Note: the PDK is modified. The flow below ran on ASAP7 with modified .lib files, in which the cells' delays, pin capacitances and power were randomly rescaled. The results are therefore not those of the original ASAP7. The other PDK files (.lef, .gds, wire RC) are unchanged.

**src/rtl/tdm_demux_1to8_if.sv**
```systemverilog
// Bus bundle for the 1:8 TDM demultiplexer.
// The link side uses the master modport and the demultiplexer uses the slave modport.
// Optional build macro: TDM_DEMUX_PARITY_EN adds din_par and par_err.
interface tdm_demux_1to8_if #(
    parameter int unsigned W = 1
) ();
    logic [W-1:0]   din;
    logic           din_vld;
    logic           fsync;
    logic [8*W-1:0] dout;
    logic [7:0]     lane_vld;
    logic           frame_vld;
    logic [2:0]     slot;
    logic           locked;
    logic           sync_err;
`ifdef TDM_DEMUX_PARITY_EN
    logic           din_par;
    logic           par_err;

    modport master (
        output din, din_vld, fsync, din_par,
        input  dout, lane_vld, frame_vld, slot, locked, sync_err, par_err
    );
    modport slave (
        input  din, din_vld, fsync, din_par,
        output dout, lane_vld, frame_vld, slot, locked, sync_err, par_err
    );
`else
    modport master (
        output din, din_vld, fsync,
        input  dout, lane_vld, frame_vld, slot, locked, sync_err
    );
    modport slave (
        input  din, din_vld, fsync,
        output dout, lane_vld, frame_vld, slot, locked, sync_err
    );
`endif
endinterface

```
**src/rtl/tdm_demux_1to8.sv**
```systemverilog
// 1:8 time-division demultiplexer: steers each accepted slot beat into one of eight
// registered lanes, tracks frame alignment (HUNT/TRACK) and flags complete frames.
// Optional build macro: TDM_DEMUX_PARITY_EN (even parity per beat, par_err output,
// bad beats advance the slot but are not written and kill their frame's frame_vld).
module tdm_demux_1to8 #(
    parameter int unsigned W = 1
) (
    input logic             clk,
    input logic             rst,
    tdm_demux_1to8_if.slave bus
);
    typedef enum logic {StHunt, StTrack} state_e;

    state_e         state_q, state_d;
    logic [2:0]     slot_q, slot_d;
    logic [8*W-1:0] dout_q;
    logic [7:0]     lane_vld_q;
    logic           frame_vld_q;
    logic           sync_err_q, sync_err_d;
    logic           wr_en;
    logic [2:0]     wr_lane;
    logic           beat_ok;

`ifdef TDM_DEMUX_PARITY_EN
    logic           par_err_q;
    logic           frame_bad_q;

    // Even parity: XOR over data and parity bit must be zero.
    assign beat_ok     = ~^{bus.din, bus.din_par};
    assign bus.par_err = par_err_q;
`else
    assign beat_ok = 1'b1;
`endif

    // Alignment decisions for the current beat; a lane-0 write always opens a new frame.
    always_comb begin
        state_d    = state_q;
        slot_d     = slot_q;
        sync_err_d = 1'b0;
        wr_en      = 1'b0;
        wr_lane    = slot_q;
        if (bus.din_vld) begin
            unique case (state_q)
                StHunt: begin
                    if (bus.fsync) begin
                        wr_en   = 1'b1;
                        wr_lane = 3'd0;
                        slot_d  = 3'd1;
                        state_d = StTrack;
                    end
                end
                StTrack: begin
                    if (bus.fsync) begin
                        // Early sync resynchronises onto this beat as slot 0.
                        wr_en      = 1'b1;
                        wr_lane    = 3'd0;
                        slot_d     = 3'd1;
                        sync_err_d = (slot_q != 3'd0);
                    end else if (slot_q == 3'd0) begin
                        // Missing sync: drop the beat and go hunting again.
                        sync_err_d = 1'b1;
                        slot_d     = 3'd0;
                        state_d    = StHunt;
                    end else begin
                        wr_en   = 1'b1;
                        wr_lane = slot_q;
                        slot_d  = slot_q + 3'd1;
                    end
                end
                default: state_d = StHunt;
            endcase
        end
    end

    // State, lane registers and one-cycle status pulses.
    always_ff @(posedge clk) begin
        if (rst) begin
            state_q     <= StHunt;
            slot_q      <= 3'd0;
            dout_q      <= '0;
            lane_vld_q  <= 8'd0;
            frame_vld_q <= 1'b0;
            sync_err_q  <= 1'b0;
`ifdef TDM_DEMUX_PARITY_EN
            par_err_q   <= 1'b0;
            frame_bad_q <= 1'b0;
`endif
        end else begin
            state_q     <= state_d;
            slot_q      <= slot_d;
            sync_err_q  <= sync_err_d;
            lane_vld_q  <= 8'd0;
            for (int k = 0; k < 8; k++) begin
                if (wr_en && beat_ok && (wr_lane == 3'(k))) begin
                    dout_q[k*W +: W] <= bus.din;
                    lane_vld_q[k]    <= 1'b1;
                end
            end
`ifdef TDM_DEMUX_PARITY_EN
            par_err_q   <= bus.din_vld && !beat_ok;
            frame_vld_q <= wr_en && (wr_lane == 3'd7) && beat_ok && !frame_bad_q;
            if (wr_en) begin
                frame_bad_q <= (wr_lane == 3'd0) ? !beat_ok : (frame_bad_q || !beat_ok);
            end
`else
            frame_vld_q <= wr_en && (wr_lane == 3'd7);
`endif
        end
    end

    assign bus.dout      = dout_q;
    assign bus.lane_vld  = lane_vld_q;
    assign bus.frame_vld = frame_vld_q;
    assign bus.slot      = slot_q;
    assign bus.locked    = (state_q == StTrack);
    assign bus.sync_err  = sync_err_q;
endmodule

```
**src/flat_wrapper.sv**
```systemverilog
// flat-port wrapper written by rule: the top's interface ports become plain ports
module tdm_demux_1to8_flat 
#(
    parameter int unsigned W = 1
)
  (clk, rst, bus_din, bus_din_vld, bus_fsync, bus_dout, bus_lane_vld, bus_frame_vld, bus_slot, bus_locked, bus_sync_err);
  tdm_demux_1to8_if #(.W(W)) bus_i ();
  input logic clk;
  input logic rst;
  input wire logic [$bits(bus_i.din)-1:0] bus_din;
  input wire logic [$bits(bus_i.din_vld)-1:0] bus_din_vld;
  input wire logic [$bits(bus_i.fsync)-1:0] bus_fsync;
  output wire logic [$bits(bus_i.dout)-1:0] bus_dout;
  output wire logic [$bits(bus_i.lane_vld)-1:0] bus_lane_vld;
  output wire logic [$bits(bus_i.frame_vld)-1:0] bus_frame_vld;
  output wire logic [$bits(bus_i.slot)-1:0] bus_slot;
  output wire logic [$bits(bus_i.locked)-1:0] bus_locked;
  output wire logic [$bits(bus_i.sync_err)-1:0] bus_sync_err;
  assign bus_i.din = bus_din;
  assign bus_i.din_vld = bus_din_vld;
  assign bus_i.fsync = bus_fsync;
  assign bus_dout = bus_i.dout;
  assign bus_lane_vld = bus_i.lane_vld;
  assign bus_frame_vld = bus_i.frame_vld;
  assign bus_slot = bus_i.slot;
  assign bus_locked = bus_i.locked;
  assign bus_sync_err = bus_i.sync_err;
  tdm_demux_1to8 #(.W(W)) u_core (.clk(clk), .rst(rst), .bus(bus_i));
endmodule
```
**config.mk**
```make
export PLATFORM = asap7
export DESIGN_NAME = tdm_demux_1to8_flat
export DESIGN_NICKNAME = d
export VERILOG_FILES = /design/src/rtl/tdm_demux_1to8_if.sv /design/src/rtl/tdm_demux_1to8.sv /design/src/flat_wrapper.sv
export SDC_FILE = /design/constraint.sdc
export NUM_CORES = 1
export LEC_CHECK = 0
export ABC_AREA = 1
export BC_NLDM_LIB_FILES = /design/modified/asap7sc7p5t_AO_RVT_FF_nldm_211120.lib /design/modified/asap7sc7p5t_INVBUF_RVT_FF_nldm_220122.lib /design/modified/asap7sc7p5t_OA_RVT_FF_nldm_211120.lib /design/modified/asap7sc7p5t_SIMPLE_RVT_FF_nldm_211120.lib /design/modified/asap7sc7p5t_SEQ_RVT_FF_nldm_220123.lib
export BUFFER_PORTS_ARGS = -buffer_cell BUFx2_ASAP7_75t_R
export CORE_ASPECT_RATIO = 1.25
export CORE_UTILIZATION = 45
export CORNER = BC
export CTS_BUF_LIST = BUFx2_ASAP7_75t_R
export DETAILED_ROUTE_END_ITERATION = 6
export GPL_ROUTABILITY_DRIVEN = 1
export PLACE_DENSITY = 0.69
export SLEW_MARGIN = 20
export SYNTH_ARGS = -nofsm -noshare
export SYNTH_HDL_FRONTEND = slang
export SYNTH_SLANG_ARGS = --single-unit
```
**constraint.sdc**
```tcl
# times in ps, capacitances in fF
create_clock -name clk -period 460 [get_ports clk]
set_input_delay 46 -clock clk [delete_from_list [all_inputs] [get_ports clk]]
set_output_delay 46 -clock clk [all_outputs]
set_load 2 [all_outputs]
```
**asap7_excerpts/config.mk**
```make
# Some lines of asap7/config.mk
# A value set with ?= is a default, which the design's own settings replace.
export DONT_USE_CELLS          = *x1p*_ASAP7* *xp*_ASAP7*
export DONT_USE_CELLS          += SDF* ICG*
export PLACE_DENSITY ?= 0.60
export MIN_ROUTING_LAYER       ?= M2
export MIN_CLK_ROUTING_LAYER   ?= M4
export MAX_ROUTING_LAYER       ?= M7
```
**asap7_excerpts/tech.lef**
```lef
# Some lines of asap7/lef/asap7_tech_1x_201209.lef
LAYER M2
  TYPE ROUTING ;
  DIRECTION HORIZONTAL ;
  WIDTH 0.018 ;
  PITCH 0.045 0.036 ;
END M2
LAYER M3
  TYPE ROUTING ;
  DIRECTION VERTICAL ;
  PITCH 0.036 ;
  WIDTH 0.018 ;
END M3
LAYER M4
  TYPE ROUTING ;
  DIRECTION HORIZONTAL ;
  PITCH 0.048 ;
  WIDTH 0.024 ;
END M4
LAYER M5
  TYPE ROUTING ;
  DIRECTION VERTICAL ;
  PITCH 0.048 ;
  WIDTH 0.024 ;
END M5
LAYER M6
  TYPE ROUTING ;
  DIRECTION HORIZONTAL ;
  PITCH 0.064 ;
  WIDTH 0.032 ;
END M6
LAYER M7
  TYPE ROUTING ;
  DIRECTION VERTICAL ;
  PITCH 0.064 ;
  WIDTH 0.032 ;
  TYPE ROUTING ;
  DIRECTION VERTICAL ;
END M7
# Some lines of asap7/lef/asap7sc7p5t_28_R_1x_220121a.lef
SITE asap7sc7p5t
  CLASS CORE ;
  SIZE 0.054 BY 0.270 ;
END asap7sc7p5t
```
**asap7_excerpts/setRC.tcl**
```tcl
# Some lines of asap7/setRC.tcl
# kohm/um and fF/um, for estimates until the routed wires are extracted.
set_layer_rc -layer M2 -resistance 4.62311E-02 -capacitance 1.84542E-01
set_layer_rc -layer M3 -resistance 3.63251E-02 -capacitance 1.53955E-01
set_layer_rc -layer M4 -resistance 2.03083E-02 -capacitance 1.89434E-01
set_layer_rc -layer M5 -resistance 1.93005E-02 -capacitance 1.71593E-01
set_layer_rc -layer M6 -resistance 1.18619E-02 -capacitance 1.76146E-01
set_layer_rc -layer M7 -resistance 1.25311E-02 -capacitance 1.47030E-01
set_wire_rc -signal -resistance 3.23151E-02 -capacitance 1.73323E-01
set_wire_rc -clock -resistance 5.13971E-02 -capacitance 1.44549E-01
```
**asap7_excerpts/modified/cells.lib**
```liberty
/* Modified .lib (not the original ASAP7 values) */
/* Excerpt of the modified library that the flow read. It holds, for a selection of cell families,
   the type with the most total area after synthesis of run 1. Some cells of the worst setup path
   after synthesis of run 1 are included. Delay tables are given for some arcs of that path, cut to
   the rows and columns near its slews and loads. The other tables are samples, cut to their first
   index points. Units and nominal conditions, the same in each file, are given once. Other cells,
   attributes and tables are omitted. */
/* /design/modified/asap7sc7p5t_AO_RVT_FF_nldm_211120.lib (modified) */
library (asap7sc7p5t_AO_RVT_FF_nldm_211120) {
  delay_model : table_lookup;
  capacitive_load_unit (1,ff);
  leakage_power_unit : "1pW";
  time_unit : "1ps";
  voltage_unit : "1V";
  nom_voltage : 0.77;
  lu_table_template (delay_template_7x7_x1) {
    variable_1 : input_net_transition;
    variable_2 : total_output_net_capacitance;
  }
  power_lut_template (power_template_7x7_x1) {
    variable_1 : input_transition_time;
    variable_2 : total_output_net_capacitance;
  }
  cell (AOI21x1_ASAP7_75t_R) {
    area : 0.11664;
    leakage_power () {
      value : 39.5884;
    }
    pin (Y) {
      direction : output;
      function : "(!A1 * !B) + (!A2 * !B)";
      max_capacitance : 23.04;
      timing () {
        related_pin : "A2";
        timing_sense : negative_unate;
        timing_type : combinational;
        cell_fall (delay_template_7x7_x1) {
          index_1 ("20, 40");
          index_2 ("0.36, 0.72");
          values ( \
            "9.60787, 10.8992", \
            "11.6254, 13.2364" \
          );
        }
      }
      internal_power () {
        related_pin : "B";
        when : "(!A1 * !A2)";
        rise_power (power_template_7x7_x1) {
          index_1 ("5, 10");
          index_2 ("0.36, 0.72");
          values ( \
            "0.477456, 0.484486", \
            "0.469421, 0.473321" \
          );
        }
      }
    }
    pin (A1) {
      direction : input;
      capacitance : 1.53734;
      rise_capacitance : 1.51687;
      fall_capacitance : 1.53734;
    }
    pin (A2) {
      direction : input;
      capacitance : 1.35131;
      rise_capacitance : 1.35016;
      fall_capacitance : 1.35131;
    }
    pin (B) {
      direction : input;
      capacitance : 1.53961;
      rise_capacitance : 1.53961;
      fall_capacitance : 1.53652;
    }
  }
}
/* /design/modified/asap7sc7p5t_INVBUF_RVT_FF_nldm_220122.lib (modified) */
library (asap7sc7p5t_INVBUF_RVT_FF_nldm_211120) {
  lu_table_template (delay_template_7x7_x1) {
    variable_1 : input_net_transition;
    variable_2 : total_output_net_capacitance;
  }
  cell (BUFx2_ASAP7_75t_R) {
    area : 0.0729;
    leakage_power () {
      value : 47.8382;
    }
    pin (Y) {
      direction : output;
      function : "A";
      max_capacitance : 92.16;
      timing () {
        related_pin : "A";
        timing_sense : positive_unate;
        timing_type : combinational;
        cell_rise (delay_template_7x7_x1) {
          index_1 ("5, 10");
          index_2 ("1.44, 2.88, 5.76");
          values ( \
            "20.5328, 24.2333, 30.795", \
            "23, 26.691, 33.2568" \
          );
        }
      }
    }
    pin (A) {
      direction : input;
      capacitance : 0.698221;
      rise_capacitance : 0.698221;
      fall_capacitance : 0.697814;
    }
  }
  cell (INVx1_ASAP7_75t_R) {
    area : 0.04374;
    leakage_power () {
      value : 18.5912;
    }
    pin (Y) {
      direction : output;
      function : "!A";
      max_capacitance : 46.08;
      timing () {
        related_pin : "A";
        timing_sense : negative_unate;
        timing_type : combinational;
        cell_rise (delay_template_7x7_x1) {
          index_1 ("5, 10, 20");
          index_2 ("0.72, 1.44, 2.88");
          values ( \
            "7.87653, 10.8715, 16.7361", \
            "10.118, 13.4218, 19.2599", \
            "13.2901, 17.6785, 24.5937" \
          );
        }
      }
    }
    pin (A) {
      direction : input;
      capacitance : 0.765762;
      rise_capacitance : 0.765719;
      fall_capacitance : 0.765762;
    }
  }
}
/* /design/modified/asap7sc7p5t_OA_RVT_FF_nldm_211120.lib (modified) */
library (asap7sc7p5t_OA_RVT_FF_nldm_211120) {
  lu_table_template (delay_template_7x7_x1) {
    variable_1 : input_net_transition;
    variable_2 : total_output_net_capacitance;
  }
  cell (OAI21x1_ASAP7_75t_R) {
    area : 0.11664;
    leakage_power () {
      value : 69.5967;
    }
    pin (Y) {
      direction : output;
      function : "(!A1 * !A2) + (!B)";
      max_capacitance : 46.08;
      timing () {
        related_pin : "A1";
        timing_sense : negative_unate;
        timing_type : combinational;
        cell_rise (delay_template_7x7_x1) {
          index_1 ("5, 10");
          index_2 ("0.72, 1.44, 2.88");
          values ( \
            "13.5709, 16.9813, 23.5797", \
            "16.2505, 19.6074, 26.226" \
          );
        }
      }
    }
    pin (A1) {
      direction : input;
      capacitance : 1.47466;
      rise_capacitance : 1.47466;
      fall_capacitance : 1.45765;
    }
    pin (A2) {
      direction : input;
      capacitance : 1.28391;
      rise_capacitance : 1.28236;
      fall_capacitance : 1.28391;
    }
    pin (B) {
      direction : input;
      capacitance : 1.64088;
      rise_capacitance : 1.64014;
      fall_capacitance : 1.64088;
    }
  }
}
/* /design/modified/asap7sc7p5t_SIMPLE_RVT_FF_nldm_211120.lib (modified) */
library (asap7sc7p5t_SIMPLE_RVT_FF_nldm_250407) {
  lu_table_template (delay_template_7x7) {
    variable_1 : input_net_transition;
    variable_2 : total_output_net_capacitance;
  }
  power_lut_template (power_template_7x7) {
    variable_1 : input_transition_time;
    variable_2 : total_output_net_capacitance;
  }
  cell (AND3x1_ASAP7_75t_R) {
    area : 0.08748;
    cell_leakage_power : 39.979;
    leakage_power () {
      value : 39.979;
    }
    pin (Y) {
      direction : output;
      function : "(A * B * C)";
      max_capacitance : 46.08;
      timing () {
        related_pin : "A";
        timing_sense : positive_unate;
        timing_type : combinational;
        cell_rise (delay_template_7x7) {
          index_1 ("5, 10");
          index_2 ("0.72, 1.44, 2.88");
          values ( \
            "25.0137, 29.079, 36.0209", \
            "27.0078, 31.0506, 37.9816" \
          );
        }
      }
    }
    pin (A) {
      direction : input;
      capacitance : 0.816653;
      rise_capacitance : 0.815527;
      fall_capacitance : 0.816653;
    }
    pin (B) {
      direction : input;
      capacitance : 0.765559;
      rise_capacitance : 0.765559;
      fall_capacitance : 0.751595;
    }
    pin (C) {
      direction : input;
      capacitance : 0.806771;
      rise_capacitance : 0.806771;
      fall_capacitance : 0.791848;
    }
  }
  cell (NAND2x2_ASAP7_75t_R) {
    area : 0.1458;
    cell_leakage_power : 89.0887;
    leakage_power () {
      value : 89.0887;
    }
    pin (Y) {
      direction : output;
      function : "(!A) + (!B)";
      max_capacitance : 92.16;
      timing () {
        related_pin : "A";
        timing_sense : negative_unate;
        timing_type : combinational;
        cell_rise (delay_template_7x7) {
          index_1 ("40, 80");
          index_2 ("1.44, 2.88, 5.76, 11.52");
          values ( \
            "22.437, 26.718, 34.0641, 45.9183", \
            "30.7991, 36.3732, 46.0304, 61.5626" \
          );
        }
        cell_fall (delay_template_7x7) {
          index_1 ("40, 80");
          index_2 ("1.44, 2.88, 5.76, 11.52");
          values ( \
            "12.1173, 15.5148, 21.1438, 30.6977", \
            "13.4635, 18.0588, 25.515, 37.2608" \
          );
        }
      }
    }
    pin (A) {
      direction : input;
      capacitance : 1.8472;
      rise_capacitance : 1.8472;
      fall_capacitance : 1.79185;
    }
    pin (B) {
      direction : input;
      capacitance : 1.95515;
      rise_capacitance : 1.9518;
      fall_capacitance : 1.95515;
    }
  }
  cell (NOR2x1_ASAP7_75t_R) {
    area : 0.08748;
    cell_leakage_power : 20.1841;
    leakage_power () {
      value : 20.1841;
    }
    pin (Y) {
      direction : output;
      function : "(!A * !B)";
      max_capacitance : 46.08;
      internal_power () {
        related_pin : "B";
        rise_power (power_template_7x7) {
          index_1 ("5, 10, 20");
          index_2 ("0.72, 1.44, 2.88");
          values ( \
            "0.681849, 0.697607, 0.71028", \
            "0.66433, 0.677397, 0.694618", \
            "0.661234, 0.667864, 0.678847" \
          );
        }
      }
    }
    pin (A) {
      direction : input;
      capacitance : 0.958707;
      rise_capacitance : 0.92642;
      fall_capacitance : 0.958707;
    }
    pin (B) {
      direction : input;
      capacitance : 0.971687;
      rise_capacitance : 0.971687;
      fall_capacitance : 0.969962;
    }
  }
  cell (NOR2x2_ASAP7_75t_R) {
    area : 0.1458;
    pin (Y) {
      direction : output;
      function : "(!A * !B)";
      max_capacitance : 92.16;
      timing () {
        related_pin : "B";
        timing_sense : negative_unate;
        timing_type : combinational;
        cell_fall (delay_template_7x7) {
          index_1 ("20, 40, 80");
          index_2 ("1.44, 2.88");
          values ( \
            "11.7942, 15.25", \
            "14.8459, 19.3381", \
            "18.9056, 24.8068" \
          );
        }
      }
    }
    pin (A) {
      direction : input;
      capacitance : 1.85531;
      rise_capacitance : 1.79413;
      fall_capacitance : 1.85531;
    }
    pin (B) {
      direction : input;
      capacitance : 1.95939;
      rise_capacitance : 1.95939;
      fall_capacitance : 1.95568;
    }
  }
  cell (XOR2x2_ASAP7_75t_R) {
    area : 0.16038;
    cell_leakage_power : 127.753;
    leakage_power () {
      value : 127.753;
    }
    pin (Y) {
      direction : output;
      function : "(A * !B) + (!A * B)";
      max_capacitance : 92.16;
      timing () {
        related_pin : "A";
        timing_sense : non_unate;
        timing_type : combinational;
        cell_rise (delay_template_7x7) {
          index_1 ("5, 10");
          index_2 ("1.44, 2.88, 5.76");
          values ( \
            "42.2476, 46.9759, 55.0247", \
            "44.9312, 49.667, 57.7143" \
          );
        }
      }
    }
    pin (A) {
      direction : input;
      capacitance : 0.816577;
      rise_capacitance : 0.75335;
      fall_capacitance : 0.816577;
    }
    pin (B) {
      direction : input;
      capacitance : 0.887027;
      rise_capacitance : 0.887027;
      fall_capacitance : 0.881664;
    }
  }
}
/* /design/modified/asap7sc7p5t_SEQ_RVT_FF_nldm_220123.lib (modified) */
library (asap7sc7p5t_SEQ_RVT_FF_nldm_220123) {
  lu_table_template (delay_template_7x7) {
    variable_1 : input_net_transition;
    variable_2 : total_output_net_capacitance;
  }
  power_lut_template (passive_power_template_7x1) {
    variable_1 : input_transition_time;
  }
  cell (DFFHQNx1_ASAP7_75t_R) {
    area : 0.2916;
    leakage_power () {
      value : 72.335;
    }
    pin (QN) {
      direction : output;
      function : "IQN";
      max_capacitance : 46.08;
      timing () {
        related_pin : "CLK";
        timing_sense : non_unate;
        timing_type : rising_edge;
        cell_fall (delay_template_7x7) {
          index_1 ("5, 10");
          index_2 ("5.76, 11.52");
          values ( \
            "61.0149, 78.8958", \
            "62.8643, 80.7274" \
          );
        }
      }
    }
    pin (CLK) {
      direction : input;
      capacitance : 0.52723;
      rise_capacitance : 0.522623;
      fall_capacitance : 0.52723;
      internal_power () {
        when : "(!D * !QN)";
        fall_power (passive_power_template_7x1) {
          index_1 ("5, 10");
          values ( \
            "0.927021, 0.919538" \
          );
        }
      }
    }
    pin (D) {
      direction : input;
      capacitance : 0.627563;
      rise_capacitance : 0.627563;
      fall_capacitance : 0.625449;
    }
    ff (IQN,IQNN) {
      clocked_on : "CLK";
      next_state : "!D";
    }
  }
}
```
The following results are with the modified .lib, not the original.
## Use of the excerpt's cells after synthesis of run 1

Cells by type:

| cell type | count | area of all instances (µm²) |
|---|---|---|
| DFFHQNx1 | 21 | 6.124 |
| NOR2x1 | 19 | 1.662 |
| AOI21x1 | 10 | 1.166 |
| NAND2x2 | 7 | 1.021 |
| NOR2x2 | 7 | 1.021 |
| INVx1 | 21 | 0.919 |
| OAI21x1 | 3 | 0.350 |
| BUFx2 | 4 | 0.292 |
| AND3x1 | 2 | 0.175 |
| XOR2x2 | 1 | 0.160 |
| types not in the excerpt (10) | 32 | 3.353 |
| all cells | 127 | 16.242 |

## Worst setup path after synthesis of run 1, arc by arc

No wires, ideal clock.

| start of the path | value |
|---|---|
| kind | register to register |
| launch clock arrival | 0.0 ps |

Arcs:

| cell type | pins | transitions | input transition (ps) | load capacitance (fF) | cell delay (ps) | output arrival (ps) |
|---|---|---|---|---|---|---|
| DFFHQNx1 | CLK to QN | rise to fall | 0.0 | 9.65 | 71.3 | 71.3 |
| NAND2x2 | A to Y | fall to rise | 67.9 | 2.93 | 33.6 | 104.9 |
| NOR2x2 | B to Y | rise to fall | 36.7 | 1.96 | 15.9 | 120.8 |
| NOR2x2 | B to Y | fall to rise | 20.7 | 11.64 | 32.3 | 153.0 |
| NAND2x2 | A to Y | rise to fall | 51.5 | 2.93 | 16.3 | 169.4 |
| NAND2x2 | B to Y | fall to rise | 21.6 | 1.35 | 14.1 | 183.4 |
| AOI21x1 | A2 to Y | rise to fall | 20.8 | 0.63 | 10.7 | 194.1 |

| at the end point | value |
|---|---|
| arrival time | 194.1 ps |
| required time | 444.5 ps |
| slack | 250.4 ps |

The following results are with the modified .lib, not the original.
==> impl_metrics.toml, run 1 <==
[clock_tree]
cts-resized-gates = 0
cts_tree = "done"
post-cts-setup-buffers = 0
clk_latency_ps = 58
ctsRootBufferMaster = "BUFx2"
cts.sinks = 21
clk_path_buf_depth = 2
cts_hold_repair.buffers = 0
cts_made_buffers = 3
clk_pin_slew_ps = 41
h-tree-depth = 1

[floorplanning]
coreArea_um2 = 34.6
row_count = 24
io_pins = 27
dieArea_um2 = 64.3
die_w_um = 7.37
die_h_um = 8.72
start_util = 0.469

[routing]
avgViaCountPerCell = 4.88
num_vias = 975
drtIter0Drc = 16
firstDrtPassIters = 2
detail_route.wl_per_cell_um = 1.10
drtAntennaViolNets = 0
drt_wl_total_um = 219
drc = 0

[logic_synthesis]
synthTopCellsByArea = "DFFHQNx1, NOR2x1, AOI21x1"
synth_comb_area_leader = "simple AND/OR/NAND/NOR gates"
synthCells = 127
synth_xor_area_frac = 0.00987
synth_top_area_frac = 0.377
synth_nets = 132
ys_seq_area_frac = 0.377
synth_compound_area_frac = 0.122
ys_warn_count = 1
syn_area_um2 = 16.2
ys_ff_latch = 21
synth-adder-area-share = 0
yosysTopAreaCell = "DFFHQNx1"
ys_types = 20
synth.avg_cell_area_um2 = 0.128
yosys.area_share.simple = 0.372

[placement]
post_dp_cell_area_um2 = 19.1
io_buffer_count = 26
place.gp.congestion = 0.479
hpwl_um = 186

[worst_setup_path]
cp_num_buf_inv = 2
critPathSlowestCell = "DFFHQNx1"
crit_chain = "INVx5 -> BUFx2"
slowest_delay_ps = 92
worstPathArrival_ps = 204
worst_ep_required_time_ps = 414
crit_path_start_kind = "flip-flop"
cp_max_fo = 7
cp-end-kind = "output pin"
worst-setup-path-type = "reg2out"
critPathTopFamily = "flip-flops"

[sta]
rsz0062_at_grt = "false"
setup_viol = 0
min_period_ps = 250
skew_ps = 4.04
relSlewSlack = 0.596
drv_slew = 0
final.period_utilization = 0.543
max_freq_ghz = 4.00
worst_pin_slew_ps = 129
hold_viol = 0
setup_tns_ps = 0

[run]
cap_violations = 0

[power_and_ir_drop]
p_per_area_nw_per_um2 = 7380
p_leak_nw = 5.84
vdd_drop_max_mv = 2.31

[status]
outcome = "completed"

[cells_and_area]
syn_to_final_growth_pct = 19.4
drive_above_1_share = 0.362
design_area_um2 = 19.4
seq_area_um2 = 6.12
antenna_cells = 0
multiInputGateArea_um2 = 8.18
fillers = 182
nets = 158

[global_route]
grt_pass1_vias = 965
grt_max_degree = 20
grt_pass1_wl_um = 381
grt_usage = 0.0467
gr-total-overflow = 0

[worst_hold_path]
worstHoldPathType = "in2reg"
cell usage after synthesis:
library cell,number
DFFHQNx1,21
INVx1,21
NOR2x1,19
AOI21x1,10
NAND2x1,10
NAND2x2,7
NOR2x2,7
NOR3x1,5
BUFx2,4
INVx2,4
AO21x1,3
NAND3x1,3
OAI21x1,3
AND3x1,2
INVx4,2
OA21x2,2
BUFx6f,1
INVx3,1
INVx5,1
XOR2x2,1
per-layer routing:
layer  up-vias  track usage  wire length, um
M7           -            0                0
M6           0            0                0
M5           0       0.0205               11
M4          17       0.0236               21
M3          44       0.0937              111
M2         490       0.0895               75
M1         424            -                -
flip-flops by register name, summed over array words and instances, names as in the netlist:
signal,count
u_core.bus.dout,8
u_core.bus.slot,3
u_core.bus.sync_err,1
u_core.bus.lane_vld,8
u_core.bus.locked,1
per-stage QoR:
stage	cells	setup slack [ps]	hold WS (ps)	util	total power [W]
5_1_grt	200	201	29.6	0.560	0.000147
2_1_floorplan	127	250	46.4	-	0.000107
6_report	200	210	31.3	0.560	0.000143
4_1_cts	200	209	30.6	0.560	0.000144
3_5_place_dp	196	228	48.5	0.551	0.000110
3_3_place_gp	196	232	48.2	0.551	0.000110
worst reg2reg max path, delay by kind of cell (launching register included):
family,cells,stage delay (ps)
and+or+nand+nor,5,115
AOI/OAI and AO/OA,1,13
DFF,1,95
cell families (layout without fill, tap and decap cells):
group                     count (synthesis)  after routing
buffers and inverters                    34             59
DFF                                      21             21
and+or+nand+nor                          53             53
AOI/OAI and AO/OA                        18             18
xor gates and xnor gates                  1              1
placed cells by master, fill, tap and decap left out:
master | synthesis | routed
DFFHQNx1 | 21 | 21
INVx2 | 4 | 4
NOR2x1 | 19 | 19
NOR3x1 | 5 | 5
NAND2x2 | 7 | 7
OA21x2 | 2 | 2
INVx5 | 1 | 1
INVx1 | 21 | 21
NOR2x2 | 7 | 7
NAND2x1 | 10 | 10
AO21x1 | 3 | 3
AND3x1 | 2 | 2
AOI21x1 | 10 | 10
NAND3x1 | 3 | 3
INVx3 | 1 | 1
XOR2x2 | 1 | 1
BUFx2 | 4 | 30
OAI21x1 | 3 | 3
INVx4 | 2 | 2
final cells by class:
type / count / share of cell area
clock buffer: 4 / 0.0150
multi-input combinational: 72 / 0.422
tap: 48 / 0.0722
sequential: 21 / 0.316
inverter: 29 / 0.0774
timing repair buffer: 26 / 0.0977
path summary, 6_finish.rpt:
check             slack [ps]  depth (start not counted)            endpoint                from
hold / removal            31                          3  u_core.bus.dout[4]             bus_din
setup / recovery         210                          2         bus_slot[0]  u_core.bus.slot[0]
hold reg to reg           53                          1  u_core.bus.dout[0]  u_core.bus.dout[0]
setup reg to reg         224                          6  u_core.bus.dout[2]  u_core.bus.slot[0]
power breakdown:
group / total, W / switching, W / internal [W]
Clock: 0.0000366 / 0.0000213 / 0.0000153
Combinational: 0.0000163 / 0.00000912 / 0.00000718
Sequential: 0.0000903 / 0.00000191 / 0.0000884
(Power assumes the default switching activity.)
==> inputs of run 2 (changes only) <==
clock period = 250 ps   (was 460 ps; I/O delays follow)
The following results are with the modified .lib, not the original.
==> run 2 against run 1 <==
Effect of this change: total power is 83% higher; largest power group unchanged; die area did not move; setup slack worse by 190 ps; highest routed layer unchanged; critical path depth increased by 4; first-iteration DRC count is 81% lower; clock skew up 0.28 ps; critical path type is now reg2reg; cell count up 0.50%.
==> impl_metrics.toml, run 2 (synthesis gave the netlist of run 1 again) <==
[worst_setup_path]
cp_max_fo = 9
cp-end-kind = "flip-flop"
crit_path_start_kind = "flip-flop"
endpoint = "u_core.bus.dout[1]"
critPathLaunch = "u_core.bus.slot[0]"
r2r_end = "u_core.bus.dout[1]"
worstPathArrival_ps = 283
worst_ep_required_time_ps = 299
worst-setup-path-type = "reg2reg"
worstReg2RegStart = "u_core.bus.slot[0]"
reg2regPathDepth = 6
r2r_slack_ps = 16

[floorplanning]
coreArea_um2 = 34.6
io_pins = 27
start_util = 0.469
die_w_um = 7.37
dieArea_um2 = 64.3
die_h_um = 8.72
row_count = 24

[cells_and_area]
layout.cells.non_filler = 201
layout_commonest_cell = "BUFx2"
antenna_cells = 0
design_area_um2 = 19.5
drive_above_1_share = 0.366
nets = 159
syn_to_final_growth_pct = 19.8
final_core_util = 0.562
fillers = 191
final_cell_mix = "BUFx2, INVx1, DFFHQNx1, NOR2x1"

[sta]
hold_viol = 0
drv_slew = 0
rsz0062_at_grt = "false"
skew_ps = 4.32
relSlewSlack = 0.679
worst_pin_slew_ps = 103
min_period_ps = 234
worst_slack_ps = 16.3
setup_viol = 0
setup_tns_ps = 0
final.period_utilization = 0.935
max_freq_ghz = 4.28

[global_route]
grt_usage = 0.0484
grt_max_degree = 14
grt_pass1_vias = 996
grt_pass1_wl_um = 391
gr-total-overflow = 0

[status]
outcome = "completed"

[clock_tree]
clk_path_buf_depth = 2
clk_pin_slew_ps = 43
h-tree-depth = 1
cts_hold_repair.buffers = 0
clk_latency_ps = 59
cts_tree = "done"
ctsRootBufferMaster = "BUFx2"
post-cts-setup-buffers = 0
cts_made_buffers = 3
cts.sinks = 21
cts-resized-gates = 0

[placement]
io_buffer_count = 26
post_dp_cell_area_um2 = 19.2
dp.cells = 197
place_ws_ps = 24.7
place.gp.congestion = 0.480
hpwl_um = 195

[power_and_ir_drop]
combinationalPowerShare = 0.117
p_leak_nw = 5.87
p_switching_w = 0.0000616
pwr-share-clk = 0.248
switching_share = 0.235
p_int_w = 0.000200
vdd_drop_max_mv = 5.05
p_per_area_nw_per_um2 = 13500
seq_power_share = 0.635

[routing]
firstDrtPassIters = 2
num_vias = 975
drc = 0
avgViaCountPerCell = 4.85
drtIter0Drc = 3
drt_wl_total_um = 230
drtAntennaViolNets = 0
detail_route.wl_per_cell_um = 1.14

[worst_hold_path]
holdPathStages = 2
worstHoldPathType = "in2reg"

[run]
cap_violations = 0
## run 2: cell types whose count changed in the layout (fill, tap and decap cells not counted), sizes merged
cell,delta
INV,+1
## run 2: critical path, cell delays in order, from the launching register on
cell      delay, ps
DFFHQNx1         96
NAND2x2          22
NOR2x2           16
NOR2x2           30
NAND2x2          31
NAND2x2          12
AOI21x1          13
## run 2: routing by layer
layer / vias up / wire [um] / track usage
M7: - / 0 / 0
M6: 0 / 0 / 0
M5: 0 / 13 / 0.0263
M4: 18 / 18 / 0.0230
M3: 41 / 114 / 0.0956
M2: 490 / 84 / 0.0914
M1: 426 / - / -
## run 2: area by class of cell
type / instances / area (um^2) / share of cell area
clock inverters: 1 / 0.0583 / 0.00300
flip-flops and latches: 21 / 6.12 / 0.315
clock buffers: 3 / 0.219 / 0.0112
multi-input cells: 72 / 8.18 / 0.420
well taps: 48 / 1.40 / 0.0719
repair buffers: 27 / 1.98 / 0.102
inverters: 29 / 1.50 / 0.0772
## run 2: worst min path at each step
stage	slack, ps	from	end
5_1_grt	4	rst	u_core.bus.slot[2]
3_5_place_dp	48	u_core.bus.dout[0]	u_core.bus.dout[0]
6_report	5	rst	u_core.bus.dout[2]
4_1_cts	4	rst	u_core.bus.dout[2]
3_3_place_gp	48	u_core.bus.dout[0]	u_core.bus.dout[0]
2_1_floorplan	39	bus_fsync	u_core.bus.dout[0]
## run 2: power by group through the flow
stage	registers, W	clock network (W)	logic, W
global route	0.000167	0.0000688	0.0000319
finish	0.000166	0.0000649	0.0000307
detailed placement	0.000172	0	0.0000310
floorplan	0.000170	0	0.0000273
CTS	0.000166	0.0000655	0.0000310
global placement	0.000172	0	0.0000307
## run 2: per-stage QoR
stage | total power, W | hold WS, ps
after floorplan | 0.000197 | 39.4
after global placement | 0.000203 | 47.6
after detailed placement | 0.000203 | 48.0
after CTS | 0.000263 | 3.57
after global routing | 0.000267 | 3.98
final | 0.000262 | 5.11
